===== config.mk =====
export PLATFORM = asap7
export DESIGN_NAME = keypad_debounce_encoder_flat
export DESIGN_NICKNAME = d
export VERILOG_FILES = /design/src/rtl/keypad_debounce_encoder_if.sv /design/src/rtl/keypad_debounce_encoder.sv /design/src/flat_wrapper.sv
export SDC_FILE = /design/constraint.sdc
export NUM_CORES = 1
export LEC_CHECK = 0
export BUFFER_PORTS_ARGS = -buffer_cell BUFx4_ASAP7_75t_R
export CORE_ASPECT_RATIO = 0.9
export CORE_MARGIN = 1
export CORE_UTILIZATION = 45
export CORNER = TC
export CTS_CLUSTER_DIAMETER = 5
export DETAILED_ROUTE_END_ITERATION = 12
export GPL_ROUTABILITY_DRIVEN = 0
export HOLD_SLACK_MARGIN = 8.0
export PLACE_DENSITY = 0.67
export REMOVE_ABC_BUFFERS = 1
export SYNTH_ARGS = -nofsm -noshare
export SYNTH_HDL_FRONTEND = slang
export SYNTH_SLANG_ARGS = --single-unit

===== constraint.sdc =====
# times in ps, capacitances in fF
create_clock -name clk -period 310 [get_ports clk]
set_clock_uncertainty 10 [all_clocks]
set_input_delay 46.5 -clock clk [delete_from_list [all_inputs] [get_ports clk]]
set_output_delay 46.5 -clock clk [all_outputs]
set_load 2 [all_outputs]

===== src/rtl/keypad_debounce_encoder_if.sv =====
// Keypad front-end bus: raw key lines and enable in, debounced key status out.
interface keypad_debounce_encoder_if #(
  parameter int N_KEYS = 10,
  parameter int CODE_W = 4
);
  logic [N_KEYS-1:0] keypad;
  logic              enablen;
  logic [CODE_W-1:0] code_out;
  logic              loadn;
  logic              key_strobe;
  logic              multi_key;

  modport master (
    output keypad, enablen,
    input  code_out, loadn, key_strobe, multi_key
  );

  modport slave (
    input  keypad, enablen,
    output code_out, loadn, key_strobe, multi_key
  );
endinterface


===== src/rtl/keypad_debounce_encoder.sv =====
// Keypad front end: synchronise raw key lines, priority-encode (highest index wins),
// debounce the encoded code, and report accepted key, hold flag, strobe and multi-key.
module keypad_debounce_encoder #(
  parameter int N_KEYS          = 10,
  parameter int CODE_W          = 4,
  parameter int DEBOUNCE_CYCLES = 100,
  parameter int REPEAT_CYCLES   = 0
) (
  input logic                     clk,
  input logic                     clrn,
  keypad_debounce_encoder_if.slave bus
);

  localparam int MAX_C = (DEBOUNCE_CYCLES > REPEAT_CYCLES) ? DEBOUNCE_CYCLES : REPEAT_CYCLES;
  localparam int CNT_W = $clog2(MAX_C + 1);
  localparam logic [CNT_W-1:0]  D_LAST  = CNT_W'(DEBOUNCE_CYCLES - 1);
  localparam logic [CNT_W-1:0]  R_LAST  = CNT_W'((REPEAT_CYCLES > 0) ? REPEAT_CYCLES - 1 : 0);
  localparam logic [CNT_W-1:0]  CNT_ONE = CNT_W'(1);
  localparam logic [N_KEYS-1:0] LSB_ONE = N_KEYS'(1);

  typedef enum logic [1:0] {IDLE, PRESS, HELD, RELEASE} state_t;

  // Highest active line wins; a later (higher) index overrides earlier matches.
  function automatic logic [CODE_W-1:0] prio_enc(input logic [N_KEYS-1:0] v);
    logic [CODE_W-1:0] r;
    r = '0;
    for (int i = 0; i < N_KEYS; i++) begin
      if (v[i]) r = CODE_W'(i);
    end
    return r;
  endfunction

  logic [N_KEYS-1:0] sync_p0, sync_p1;
  logic [CODE_W-1:0] enc;
  logic              any;
  logic              multi_r;

  state_t            state, state_n;
  logic [CNT_W-1:0]  cnt, cnt_n, rpt, rpt_n;
  logic [CODE_W-1:0] cand, cand_n, code_r, code_n;
  logic              loadn_r, loadn_n, strobe_r, strobe_n;

  // Stage p0/p1: two-flop synchroniser for the asynchronous key lines.
  always_ff @(posedge clk or negedge clrn) begin
    if (!clrn) begin
      sync_p0 <= '0;
      sync_p1 <= '0;
    end else begin
      sync_p0 <= bus.keypad;
      sync_p1 <= sync_p0;
    end
  end

  // Combinational encode of the synchronised lines.
  always_comb begin
    enc = prio_enc(sync_p1);
    any = |sync_p1;
  end

  // Multi-key flag: clearing the lowest set bit leaves something iff two or more lines are active.
  always_ff @(posedge clk or negedge clrn) begin
    if (!clrn) multi_r <= 1'b0;
    else       multi_r <= !bus.enablen && (|(sync_p1 & (sync_p1 - LSB_ONE)));
  end

  // FSM state and registered outputs.
  always_ff @(posedge clk or negedge clrn) begin
    if (!clrn) begin
      state    <= IDLE;
      cnt      <= '0;
      rpt      <= '0;
      cand     <= '0;
      code_r   <= '0;
      loadn_r  <= 1'b1;
      strobe_r <= 1'b0;
    end else begin
      state    <= state_n;
      cnt      <= cnt_n;
      rpt      <= rpt_n;
      cand     <= cand_n;
      code_r   <= code_n;
      loadn_r  <= loadn_n;
      strobe_r <= strobe_n;
    end
  end

  // Debounce FSM next-state logic; the strobe is a pulse so it defaults low every cycle.
  always_comb begin
    state_n  = state;
    cnt_n    = cnt;
    rpt_n    = rpt;
    cand_n   = cand;
    code_n   = code_r;
    loadn_n  = loadn_r;
    strobe_n = 1'b0;
    if (bus.enablen) begin
      state_n = IDLE;
      loadn_n = 1'b1;
      cnt_n   = '0;
      rpt_n   = '0;
    end else begin
      case (state)
        IDLE: begin
          if (any) begin
            state_n = PRESS;
            cand_n  = enc;
            cnt_n   = CNT_ONE;
          end
        end
        PRESS: begin
          if (!any) begin
            state_n = IDLE;
          end else if (enc == cand) begin
            if (cnt == D_LAST) begin
              state_n  = HELD;
              code_n   = cand;
              loadn_n  = 1'b0;
              strobe_n = 1'b1;
              rpt_n    = '0;
            end else begin
              cnt_n = cnt + CNT_ONE;
            end
          end else begin
            cand_n = enc;
            cnt_n  = CNT_ONE;
          end
        end
        HELD: begin
          if (any && (enc == code_r)) begin
            if (REPEAT_CYCLES > 0) begin
              if (rpt == R_LAST) begin
                strobe_n = 1'b1;
                rpt_n    = '0;
              end else begin
                rpt_n = rpt + CNT_ONE;
              end
            end
          end else begin
            state_n = RELEASE;
            cnt_n   = CNT_ONE;
          end
        end
        RELEASE: begin
          // Only the same key resumes the hold; any other key must re-debounce from IDLE.
          if (any && (enc == code_r)) begin
            state_n = HELD;
          end else if (cnt == D_LAST) begin
            state_n = IDLE;
            loadn_n = 1'b1;
          end else begin
            cnt_n = cnt + CNT_ONE;
          end
        end
        default: state_n = IDLE;
      endcase
    end
  end

  assign bus.code_out   = code_r;
  assign bus.loadn      = loadn_r;
  assign bus.key_strobe = strobe_r;
  assign bus.multi_key  = multi_r;

endmodule


===== src/flat_wrapper.sv =====
// flat-port wrapper written by rule: the top's interface ports become plain ports
module keypad_debounce_encoder_flat 
#(
  parameter int N_KEYS          = 10,
  parameter int CODE_W          = 4,
  parameter int DEBOUNCE_CYCLES = 100,
  parameter int REPEAT_CYCLES   = 0
)
  (clk, clrn, bus_keypad, bus_enablen, bus_code_out, bus_loadn, bus_key_strobe, bus_multi_key);
  keypad_debounce_encoder_if #(.N_KEYS(N_KEYS), .CODE_W(CODE_W)) bus_i ();
  input logic clk;
  input logic clrn;
  input wire logic [$bits(bus_i.keypad)-1:0] bus_keypad;
  input wire logic [$bits(bus_i.enablen)-1:0] bus_enablen;
  output wire logic [$bits(bus_i.code_out)-1:0] bus_code_out;
  output wire logic [$bits(bus_i.loadn)-1:0] bus_loadn;
  output wire logic [$bits(bus_i.key_strobe)-1:0] bus_key_strobe;
  output wire logic [$bits(bus_i.multi_key)-1:0] bus_multi_key;
  assign bus_i.keypad = bus_keypad;
  assign bus_i.enablen = bus_enablen;
  assign bus_code_out = bus_i.code_out;
  assign bus_loadn = bus_i.loadn;
  assign bus_key_strobe = bus_i.key_strobe;
  assign bus_multi_key = bus_i.multi_key;
  keypad_debounce_encoder #(.N_KEYS(N_KEYS), .CODE_W(CODE_W), .DEBOUNCE_CYCLES(DEBOUNCE_CYCLES), .REPEAT_CYCLES(REPEAT_CYCLES)) u_core (.clk(clk), .clrn(clrn), .bus(bus_i));
endmodule

# --- Word-level counts from Yosys, hierarchy flattened ---
# Cells that the tools add are included.
totals:
  reg_bits: 40
  in_bits: 13
  out_inout_bits: 7
  wordCells: 87
op_classes:
  addsub: 2
  n_eq_ne: 19
  muxes: 42
  bitwise: 2
  n_reduce_logical: 13
op_table:
  columns: ["op", "n"]
  rows:
  - ["7-bit two-way mux", 7]
  - ["7-bit one-hot mux with 4 select lines", 1]
  - ["2-bit two-way mux", 10]
  - ["4-bit two-way mux", 5]
  - ["10-bit OR reduction", 2]
  - ["3-bit by 2-bit != test with 1-bit output (second input constant)", 5]
  - ["5-bit AND reduction", 3]
  - ["1-bit two-way mux", 12]
  - ["3-bit two-way mux", 4]
  - ["10-bit AND", 1]
  - ["10-bit by 1-bit subtractor with 10-bit output (second input constant)", 1]
  - ["4-bit equality test", 2]
  - ["4-bit != test (second input constant)", 2]
  - ["2-bit one-hot mux with 4 select lines", 1]
  - ["4-bit one-hot mux with 2 select lines", 1]
  - ["7-bit by 1-bit adder with 7-bit output (second input constant)", 1]
  - ["7-bit equality test (second input constant)", 1]
  - ["3-bit != test (second input constant)", 2]
  - ["6-bit AND reduction", 1]
  - ["2-bit equality test (second input constant)", 2]
  - ["2-bit by 1-bit != test with 1-bit output (second input constant)", 2]
  - ["4-bit by 2-bit != test with 1-bit output (second input constant)", 1]
  - ["4-bit AND reduction", 1]
  - ["3-bit nonzero test", 1]
  - ["other kinds (8)", 9]

# --- Logic depth before layout (Yosys ltp) ---
# Gate-level depths: netlist of run 1.
depth:
  ltp_word: 14
  mapped_depth: 10
  mapped_depth_nobuf: 7

# --- Worst setup path before layout of run 1 ---
# Ideal clock, no wire load.
synth_path:
  kind: "flip-flop to flip-flop"
  from: "reg u_core.sync_p1[2]"
  to: "reg u_core.code_r[2], in the netlist u_core.bus.code_out[2]"
  setup_time_ps: 18.8
  t_arrival_ps: 324.8
  required_time_ps: 281.2
  path_slack_ps: -43.6
  stages_incl_launch_ff: 10
  n_path_buf: 2
  period_less_slack_ps: 353.6
  cell_sequence: "DFFASRHQNx1 -> AND2x2 -> OA211x2 -> OR3x1 -> AO32x1 -> BUFx6f -> OR5x1 -> BUFx6f -> NAND2x1 -> OA21x2"
synth_between:
  elab_chain_cells: 10
  elab_cells_between_ends: 11
  classes_between: "1 x eq/ne; 8 x mux; 2 x reduce/logical"
synth_lines:
  columns: ["element", "line", "rtl"]
  rows:
  - ["start, declared", "keypad_debounce_encoder.sv:33", "logic [N_KEYS-1:0] sync_p0, sync_p1;"]
  - ["start signal, assigned", "keypad_debounce_encoder.sv:50", "sync_p1 <= sync_p0;"]
  - ["2-bit two-way mux (2 in series)", "keypad_debounce_encoder.sv:28", "if (v[i]) r = CODE_W'(i);"]
  - ["3-bit two-way mux (4 in series)", "keypad_debounce_encoder.sv:28", null]
  - ["4-bit two-way mux (2 in series)", "keypad_debounce_encoder.sv:28", null]
  - ["4-bit equality test", "keypad_debounce_encoder.sv:113", "end else if (enc == cand) begin"]
  - ["5-bit AND reduction (no line) *", null, null]
  - ["end signal, assigned", "keypad_debounce_encoder.sv:81", "code_r <= code_n;"]
  - ["end, declared", "keypad_debounce_encoder.sv:40", "logic [CODE_W-1:0] cand, cand_n, code_r, code_n;"]
# Mark *: on every way between the ends. The rest lies on a longest branch, timed or not.
# A chain may end at the register's enable or synchronous reset.

# --- Worst setup path after layout of run 1 ---
layout_path:
  from: "reg u_core.sync_p1[3]"
  to: "reg u_core.cnt[2]"
layout_between:
  elab_chain_cells: 12
  elab_cells_between_ends: 20
  classes_between: "6 x eq/ne; 11 x mux; 3 x reduce/logical"
layout_lines:
  columns: ["element", "line", "rtl"]
  rows:
  - ["2-bit two-way mux", "keypad_debounce_encoder.sv:28", null]
  - ["3-bit two-way mux (4 in series)", "keypad_debounce_encoder.sv:28", null]
  - ["4-bit two-way mux (2 in series)", "keypad_debounce_encoder.sv:28", null]
  - ["4-bit equality test", "keypad_debounce_encoder.sv:113", null]
  - ["7-bit two-way mux", "keypad_debounce_encoder.sv:113", null]
  - ["7-bit two-way mux", "keypad_debounce_encoder.sv:111", "if (!any) begin"]
  - ["7-bit one-hot mux with 4 select lines", "keypad_debounce_encoder.sv:102", "case (state)"]
  - ["7-bit two-way mux", "keypad_debounce_encoder.sv:96", "if (bus.enablen) begin"]
  - ["end signal, assigned", "keypad_debounce_encoder.sv:78", "cnt <= cnt_n;"]
  - ["end, declared", "keypad_debounce_encoder.sv:39", "logic [CNT_W-1:0] cnt, cnt_n, rpt, rpt_n;"]
# Parallel ways exist; a longest one is shown, timed or not. The select of a mux whose other input is x is not followed.

==> results of run 1 <==
-- worst max-delay path by stage --
stage	start	end	slack, ps	cells after the start
floorplan	u_core.sync_p1[2]	u_core.bus.code_out[2]	-49	7
global placement	u_core.sync_p1[3]	u_core.cnt[4]	-32	8
detailed placement	u_core.sync_p1[3]	u_core.cnt[2]	-39	8
CTS	u_core.sync_p1[5]	u_core.cnt[2]	-38	8
global route	u_core.sync_p1[5]	u_core.cnt[4]	-49	9
finish	u_core.sync_p1[3]	u_core.cnt[2]	-41	8
-- stage by stage --
stage               hold slack (ps)  power, uW
global placement               36.7        250
global route                   11.3        346
CTS                            9.33        336
detailed placement             37.0        251
floorplan                      9.83        215
finish                         13.7        335
-- cell type report --
type                            instances  area, um2  share of cell area, %
Clock buffer                            6      0.437                  0.993
Multi-Input combinational cell        140       14.4                   32.8
Clock inverter                          2      0.190                  0.430
Timing Repair Buffer                   94       8.72                   19.8
Tie cell                               40       1.75                   3.97
Tap cell                               58       1.69                   3.84
Inverter                               37       1.63                   3.71
Sequential cell                        40       15.2                   34.4
-- state kept, by name, indices dropped and copies added (netlist names) --
| signal | flops |
|---|---|
| u_core.bus.code_out | 4 |
| u_core.bus.loadn | 1 |
| u_core.cnt | 7 |
| u_core.sync_p1 | 10 |
| u_core.state | 2 |
| u_core.sync_p0 | 10 |
| u_core.bus.key_strobe | 1 |
| u_core.bus.multi_key | 1 |
| u_core.cand | 4 |
-- power by group --
part | leakage [uW] | total (uW) | internal, uW | switching (uW)
Combinational | 0.0284 | 114 | 59.8 | 54.5
Sequential | 0.00704 | 143 | 131 | 12.3
Clock | 0.000639 | 77.3 | 23.3 | 54.0
Total | 0.0361 | 335 | 214 | 121
-- placed cells by master (no fill, tap or decap), types with 3 or more instances in the layout --
cell type     n
BUFx4        19
BUFx3        40
NAND2x1      12
NOR2x1       12
OR3x1        12
OA211x2       4
INVx1        36
AO21x1        8
DFFASRHQNx1  40
TIEHIx1      40
AO221x1       5
AND3x1       16
BUFx2        31
AND2x2       12
OA21x2       14
OAI21x1       8
AND4x1        8
MAJx2         3
AO32x1        3
OR4x1         3
BUFx6f       10
-- cells by family (layout without fill, tap and decap cells) --
family          Yosys count  in the layout  share of synthesized area [%]
flops                    40             40                           47.4
other cells               1             40                          0.137
buf+inv                  45            139                           8.03
fa+ha+maj                 3              3                           1.23
simple gates             85             85                           24.2
xor+xnor                  1              1                          0.502
compound gates           51             51                           18.4
-- what timing repair did --
| action | in CTS | in global routing |
|---|---|---|
| gates resized for setup | 7 | 0 |
| hold buffers | 24 | 1 |
| setup buffers | 9 | 2 |
| endpoints found under the setup margin | 18 | 18 |
| endpoints found under the hold margin | 51 | 1 |
| pin swaps | 15 | 10 |
-- per-layer routing --
layer,global-route usage [%],up-vias
M1,-,1002
M2,16.2,1451
M3,15.2,132
M4,2.30,13
M5,1.68,0
M6,0,0
M7,0,-
-- critical path, delay by kind of cell (launching register included) --
family / cells / cell delay, ps
compound gates: 4 / 125
simple gates: 3 / 96
flops: 1 / 79
buf+inv: 1 / 22
==> metrics, run 1 <==
status=complete, but fails checks; violated checks=setup timing; most frequent cell after synthesis=DFFASRHQNx1; HP Start=bus_keypad[1]; Synth cell types=31; DP HPWL=442 um; Place WS=-39.2 ps; Hold Path Sink=u_core.sync_p0[1]; first-pass GRT wire length=1020 um; PortBufs=19; grt ovf=0; Total GRT Usage=7.30%; drt total wl=618 um; area grow syn2layout=37.8%; Yosys top cell by area=DFFASRHQNx1; Startpoint Class=register; Placed Area=40.2 um2; io pins=20; crit path max-delay cell type=DFFASRHQNx1; CP Cell Sequence=AND2x2, OA211x2, OR3x1, AO32x1, BUFx6f, OAI21x1, AND3x1, AO221x1; antenna-violating nets left=0; Power Density=7610 mW/mm2; DP Cell Count=373; M2 wire length=245 um; RSZ-0062 raised after global routing=yes; Starting Density=46.1%; CP endpoint kind=register; Die W=10.9 um; relative slew slack=77.1%; share of cells above drive strength 1=40.7%; R2R cell count=8; number of global-route vias before repair=2363; CTS Buf Count=5; DR WL M4=51 um; Synth area leaders=DFFASRHQNx1, INVx1, AND3x1; Post-Synthesis Cells=226; drt via density=6.23; top cell types by occurrence after synthesis=DFFASRHQNx1, INVx1, AND3x1; Antenna diodes=0; max layer used=M5; Achievable Freq=2850 MHz; Util after Layout=63.5%; minimum clock period=351 ps; Core Region=69.3 um2; hold depth=3; Post-Layout Cell Count=417; clk slew on worst S/H paths=41 ps; Row Count=29; max-slew violation count=0; vias=2598; starting DRC count in detailed routing=65; Clk Tree Root Cell=BUFx2; Async S/R FF share, synth=100%; slowest stage delay, CP=79 ps; M3 WL=310 um; Worst EP required=339 ps; crit share post-route=113%; Remaining DRCs=0; Tightest Pin Transition=73.3 ps; die area=109 um2; sequential area share after synthesis=47.4%; H-tree Lvls=2; Die Y=10.0 um; max-cap violation count=0; Final nets=371; R2R Setup Slk=-41 ps; Filler cells=392; setup ws final=-41.3 ps; HP Class=input port to register; Skew-Pair Late Insertion Delay=56 ps; worst vdd ir=0.00218 V; top_reg_cell synth=DFFASRHQNx1; crit path DAT=380 ps; leakage=0.0361 uW; CTS sink cnt=40; R2R Path End=u_core.cnt[2]; CP Class=register to register; final setup TNS=-579 ps; CTS tree=built; post-route cell area=44.0 um2; largest net degree at the start of global routing=26; wire length per cell=1.48 um; top-area cell type share of the netlist area=47.4%; launching point of the worst reg2reg path=u_core.sync_p1[3]; Synth Cell Area=32.0 um2; final setup fails=18; drt first pass iters=4; Yosys reg bits=40; CP max FO=7; Syn Area/Cell=0.141 um2; Hold Fails Final Rpt=0; Longest Clk Path Bufs=2; YS warnings=1
(Power assumes the default switching activity.)
==> run 2: changes to the inputs <==
ABC_AREA = 1   (was not set)
PLACE_DENSITY = not set   (was 0.67)
clock period = 430 ps   (was 310 ps; I/O delays follow)
==> run 2 against run 1 <==
Effect of this change:
- the run now ends clean
- largest cell class is now multi-input combinational cells
- power is 9.7% lower
- design area is 8.5% lower
- critical path depth is 2 higher
- cell count is 11% lower
- critical endpoint is now u_core.cand[2]
- sequential share of layout area is 3.2 points higher
- worst setup slack better by 88 ps
==> metrics, run 2 <==
leakage=0.0261 uW (-28%); Synth Cell Area=33.5 um2 (+4.8%); GR Layer Usage M4=2.25% (-0.043 points); worst setup path start=u_core.sync_p1[2]; Core Region=73.0 um2 (+5.3%); Starting Density=45.9% (-0.22 points); top cell types by occurrence after synthesis=INVx1, DFFASRHQNx1, OAI21x1; Longest Clk Path Bufs=2 (unchanged); crit path max-delay cell type=DFFASRHQNx1; most used cell, CP=AOI21x1; CP delay by family, top=compound AO/OA/AOI/OAI gates; PortBufs=19 (unchanged); top_reg_cell synth=DFFASRHQNx1; final setup TNS=0 ps (+579 ps); relative slew slack=61.3% (-16 points); CP Cell Sequence=INVx1, OAI21x1, AOI21x1, OAI21x1, AOI21x1, XOR2x1, NOR2x2, AOI211x1, NOR2x1, AOI21x1; antenna-violating nets left=0 (unchanged); Comb pwr share=38.9% (+4.8 points); vias=2144 (-17%); internal power=173 uW (-19%); HP Class=input port to register; sw power=129 uW (+6.9%); final setup fails=0 (-18); Worst EP required=456 ps (+118 ps); Startpoint Class=register; launching point of the worst reg2reg path=u_core.sync_p1[2]; worst vdd ir=0.00209 V (-4.0%); CP endpoint kind=register; max-slew violation count=0 (unchanged); CP Depth=10 (+2); Post-Synthesis Cells=238 (+5.3%); commonest non-fill, non-tap cell in the layout=INVx1; sequential share of power=39.9% (-2.9 points); Total GRT Usage=6.02% (-1.3 points); Antenna diodes=0 (unchanged); Hold Fails Final Rpt=0 (unchanged); R2R Path End=u_core.cand[2]; max-cap violation count=0 (unchanged); share of cells above drive strength 1=20.6% (-20 points); first-pass GRT wire length=864 um (-15%); largest net degree at the start of global routing=41 (+58%); switching share of power=42.7% (+6.6 points); CP Class=register to register; io pins=20 (unchanged); Achievable Freq=2610 MHz (-8.4%); post-route cell area=40.3 um2 (-8.5%); Power Density=7500 mW/mm2 (-1.4%); starting DRC count in detailed routing=33 (-49%); Die W=11.1 um (+1.9%); clk slew on worst S/H paths=43 ps (about the same); wire length per cell=1.37 um (-7.6%); commonest cells after routing, fill and taps aside=INVx1, DFFASRHQNx1, TIEHIx1; Final nets=323 (-13%); DP HPWL=399 um (-9.7%); RSZ-0062 raised after global routing=no; top-area cell type share of the netlist area=45.3% (-2.2 points); most crowded layer after global routing=M2; Yosys reg bits=40 (unchanged); CTS sink cnt=40 (unchanged); Skew-Pair Late Insertion Delay=56 ps (about the same); Async S/R FF share, synth=100% (unchanged); Setup crit end=u_core.cand[2]; GR Util M2=14.1% (-2.0 points); H-tree Lvls=2 (unchanged); crit path DAT=410 ps (+30 ps); R2R cell count=10 (+2); Placed Area=38.5 um2 (-4.2%); Remaining DRCs=0 (unchanged); slowest stage delay, CP=86 ps (+6 ps); minimum clock period=384 ps (+32.3 ps); Synth area leaders=DFFASRHQNx1, OAI21x1, AOI21x1; area grow syn2layout=20.3%; Top Registers=u_core.sync_p0 (10), u_core.sync_p1 (10), u_core.cnt (7); drt first pass iters=4 (unchanged); R2R Setup Slk=46 ps (+88 ps); Synth cell types=31 (unchanged); Tightest Pin Transition=124 ps (+50.7 ps); Die Y=10.2 um (+1.9%); number of global-route vias before repair=1970 (-17%); drt total wl=508 um (-18%); Yosys top cell by area=DFFASRHQNx1; Row Count=30 (+3.4%); YS warnings=1 (unchanged); most frequent cell after synthesis=INVx1; grt ovf=0 (unchanged); CTS Buf Count=5 (unchanged); sequential area share after synthesis=45.3% (-2.2 points); Clock Power Share=21.3% (-1.8 points); drt via density=5.78 (-7.2%); status=finished clean; CTS tree=built; die area=113 um2 (+3.9%); Clk Tree Root Cell=BUFx2; Buf/Inv on CP=1 (unchanged); CP max FO=8 (+1); routing usage on M3=11.4% (-3.8 points); Syn Area/Cell=0.141 um2 (-0.45%); crit share post-route=89.2% (-24 points)
-- run 2: how the worst min path moves through the flow --
stage | endpoint | from | slack (ps) | cells past startpoint
3_3_place_gp | u_core.sync_p1[6] | u_core.sync_p0[6] | 37 | 1
4_1_cts | u_core.bus.multi_key | bus_enablen | 11 | 2
6_report | u_core.bus.multi_key | bus_enablen | 12 | 2
5_1_grt | u_core.bus.multi_key | bus_enablen | 9 | 2
2_1_floorplan | u_core.bus.loadn | clrn | 28 | 0
3_5_place_dp | u_core.sync_p1[0] | u_core.sync_p0[0] | 37 | 1
-- run 2: kinds of logic after synthesis --
group | after synthesis | share of synthesized area [%]
buf+inv | 52 | 7.57
xor+xnor | 8 | 3.87
flops | 40 | 45.3
compound gates | 68 | 22.6
simple gates | 69 | 20.6
other cells | 1 | 0.131
-- run 2: worst register-to-register path: cells and delay by family (launching register included) --
family                 cells  stage delay [ps]
AO/OA/AOI/OAI              6              161
XOR/XNOR                   1               39
buffers and inverters      1               21
flip-flops                 1               86
AND/OR/NAND/NOR            2               49
-- run 2: cell type report --
type / count / area [um2]
clock buffer: 6 / 0.569
clock inverter: 2 / 0.408
fill: 406 / 32.7
inverter: 48 / 2.16
multi-input combinational: 145 / 15.8
sequential: 40 / 15.2
tap: 60 / 1.75
tie: 40 / 1.75
timing repair buffer: 30 / 2.74
-- run 2: repair_timing --
action / in CTS / in global routing
resized for setup: 0 / 0
endpoints found under the hold margin: 18 / 0
hold buffers: 11 / 0
setup buffers: 0 / 0
-- run 2: layer usage --
layer  vias to the layer above  wire length, um
M3                          65              243
M4                          15               35
M1                         857                -
M2                        1207              216
M5                           0               12
M6                           0                0
M7                           -                0
-- run 2: stage by stage --
stage	cells	utilization, %	power (uW)	setup WS, ps	hold slack [ps]
final	371	55.2	302	46.4	11.7
after global routing	371	55.2	315	28.9	8.78
after floorplan	273	-	222	75.0	27.8
after detailed placement	352	52.7	240	51.1	37.0
after global placement	352	52.7	241	50.5	36.6
after CTS	371	55.2	305	44.5	11.4
-- run 2: power by group through the flow --
stage / clock network [uW] / registers [uW] / logic, uW
2_1_floorplan: 0 / 122 / 100
3_3_place_gp: 0 / 124 / 117
3_5_place_dp: 0 / 124 / 116
4_1_cts: 66.6 / 121 / 118
5_1_grt: 69.2 / 122 / 124
6_report: 64.3 / 121 / 117
==> run 3: changes to the inputs <==
ABC_AREA = 0   (was 1)
RECOVER_POWER = 50   (was not set)
SLEW_MARGIN = 10   (was not set)
==> run 3 against run 2 <==
Effect of this change:
- via count rose by 4.4%
- utilization shrank 0.90 points
- clock-buffer cell count is 1 lower
- first-iteration DRC count grew 15%
==> metrics, run 3 (synthesis gave the netlist of run 1 again) <==
Hold Fails Final Rpt=0 (unchanged); CTS sink cnt=40 (unchanged); Total GRT Usage=6.19% (+0.18 points); CP Class=register to register; CTS Buf Count=5 (unchanged); DP HPWL=394 um (-1.1%); Tightest Pin Transition=177 ps (+52.7 ps); max-cap violation count=0 (unchanged); worst vdd ir=0.00126 V (-40%); clk slew on worst S/H paths=36 ps (-7 ps); grt ovf=0 (unchanged); io pins=20 (unchanged); max-slew violation count=0 (unchanged); Place WS=57.7 ps (+6.61 ps); final setup fails=0 (unchanged); antenna-violating nets left=0 (unchanged); share of cells above drive strength 1=25.5% (+4.9 points); post-route cell area=37.6 um2 (-6.6%); Longest Clk Path Bufs=2 (unchanged); CP endpoint kind=register; number of global-route vias before repair=1999 (+1.5%); H-tree Lvls=2 (unchanged); Skew-Pair Late Insertion Delay=54 ps (-2 ps); relative slew slack=44.8% (-16 points); largest net degree at the start of global routing=41 (unchanged); starting DRC count in detailed routing=38 (+15%); PortBufs=19 (unchanged); Post-CTS Setup Bufs=0 (unchanged); status=finished clean; Die Y=10.0 um (-1.9%); crit path DAT=409 ps (about the same); final setup TNS=0 ps (unchanged); Worst EP required=459 ps (+2 ps); setup ws final=49.7 ps (+3.28 ps); RSZ-0062 raised after global routing=no; leakage=0.0252 uW (-3.6%); Clk Tree Root Cell=BUFx2; Core Region=69.3 um2 (-5.1%); wire length per cell=1.50 um (+9.5%); first-pass GRT wire length=874 um (+1.2%); Achievable Freq=2630 MHz (+0.86%); hold_buf cts=10 (-1); minimum clock period=380 ps (-3.28 ps); die area=109 um2 (-3.7%); drt via density=6.36 (+10%); crit share post-route=88.4% (-0.76 points); area grow syn2layout=17.7%; Startpoint Class=register; HP Class=input port to register; CP max FO=8 (unchanged); drt total wl=528 um (+3.9%); Placed Area=36.3 um2 (-5.6%); Top Registers=u_core.sync_p0 (10), u_core.sync_p1 (10), u_core.cnt (7); commonest cells after routing, fill and taps aside=DFFASRHQNx1, TIEHIx1, INVx1; Starting Density=46.1% (+0.22 points); drt first pass iters=3 (-1); Remaining DRCs=0 (unchanged); CTS tree=built; Row Count=29 (-3.3%); Final nets=307 (-5.0%); Post-CTS Resized=0 (unchanged); Antenna diodes=0 (unchanged); vias=2239 (+4.4%); Power Density=5730 mW/mm2 (-24%); Die W=10.9 um (-1.9%)
-- run 3: critical path, cell delays in order (launching register included) --
cell and delay (ps):
DFFASRHQNx1 83, AND2x2 32, OA211x2 40, OR3x1 31
AO32x1 47, OR5x1 76, NAND2x1 21, OA21x2 24
-- run 3: metrics by stage --
| step | hold WS (ps) | cells | utilization (%) | power [uW] |
|---|---|---|---|---|
| after detailed placement | 37.0 | 334 | 52.4 | 167 |
| after CTS | 10.1 | 351 | 54.2 | 217 |
| after global placement | 36.8 | 334 | 52.4 | 167 |
| after floorplan | 27.8 | 257 | - | 155 |
| final | 17.7 | 352 | 54.3 | 216 |
| after global routing | 14.5 | 352 | 54.3 | 224 |
-- run 3: final cells by class --
| class | instances | area [um2] |
|---|---|---|
| inverters | 37 | 1.62 |
| clock inverters | 2 | 0.146 |
| tie cells | 40 | 1.75 |
| repair buffers | 30 | 2.71 |
| well taps | 58 | 1.69 |
| flip-flops and latches | 40 | 15.2 |
| fillers | 394 | 31.7 |
| multi-input cells | 140 | 14.2 |
| clock buffers | 5 | 0.365 |
-- run 3: layer usage --
metal,wire length (um),global-route usage (%),vias to the layer above
M5,9,1.45,0
M1,-,-,873
M7,0,0,-
M6,0,0,0
M4,38,2.37,12
M2,226,14.3,1261
M3,253,12.1,93
-- run 3: worst paths after layout --
kind                                    from                endpoint  slack, ps  cells after the start
setup reg to reg           u_core.sync_p1[2]  u_core.bus.code_out[1]         50                      7
hold / removal                   bus_enablen    u_core.bus.multi_key         18                      2
setup / recovery           u_core.sync_p1[2]  u_core.bus.code_out[1]         50                      7
min in group asynchronous               clrn           u_core.cnt[0]         41                      2
hold reg to reg            u_core.sync_p0[9]       u_core.sync_p1[9]         34                      1
max in group asynchronous               clrn        u_core.bus.loadn        284                      2
-- run 3: report_power, final --
group	switching [uW]	internal, uW	leakage (uW)
clock	35.7	13.9	0.000495
sequential	11.1	94.6	0.00704
combinational	32.5	27.9	0.0177
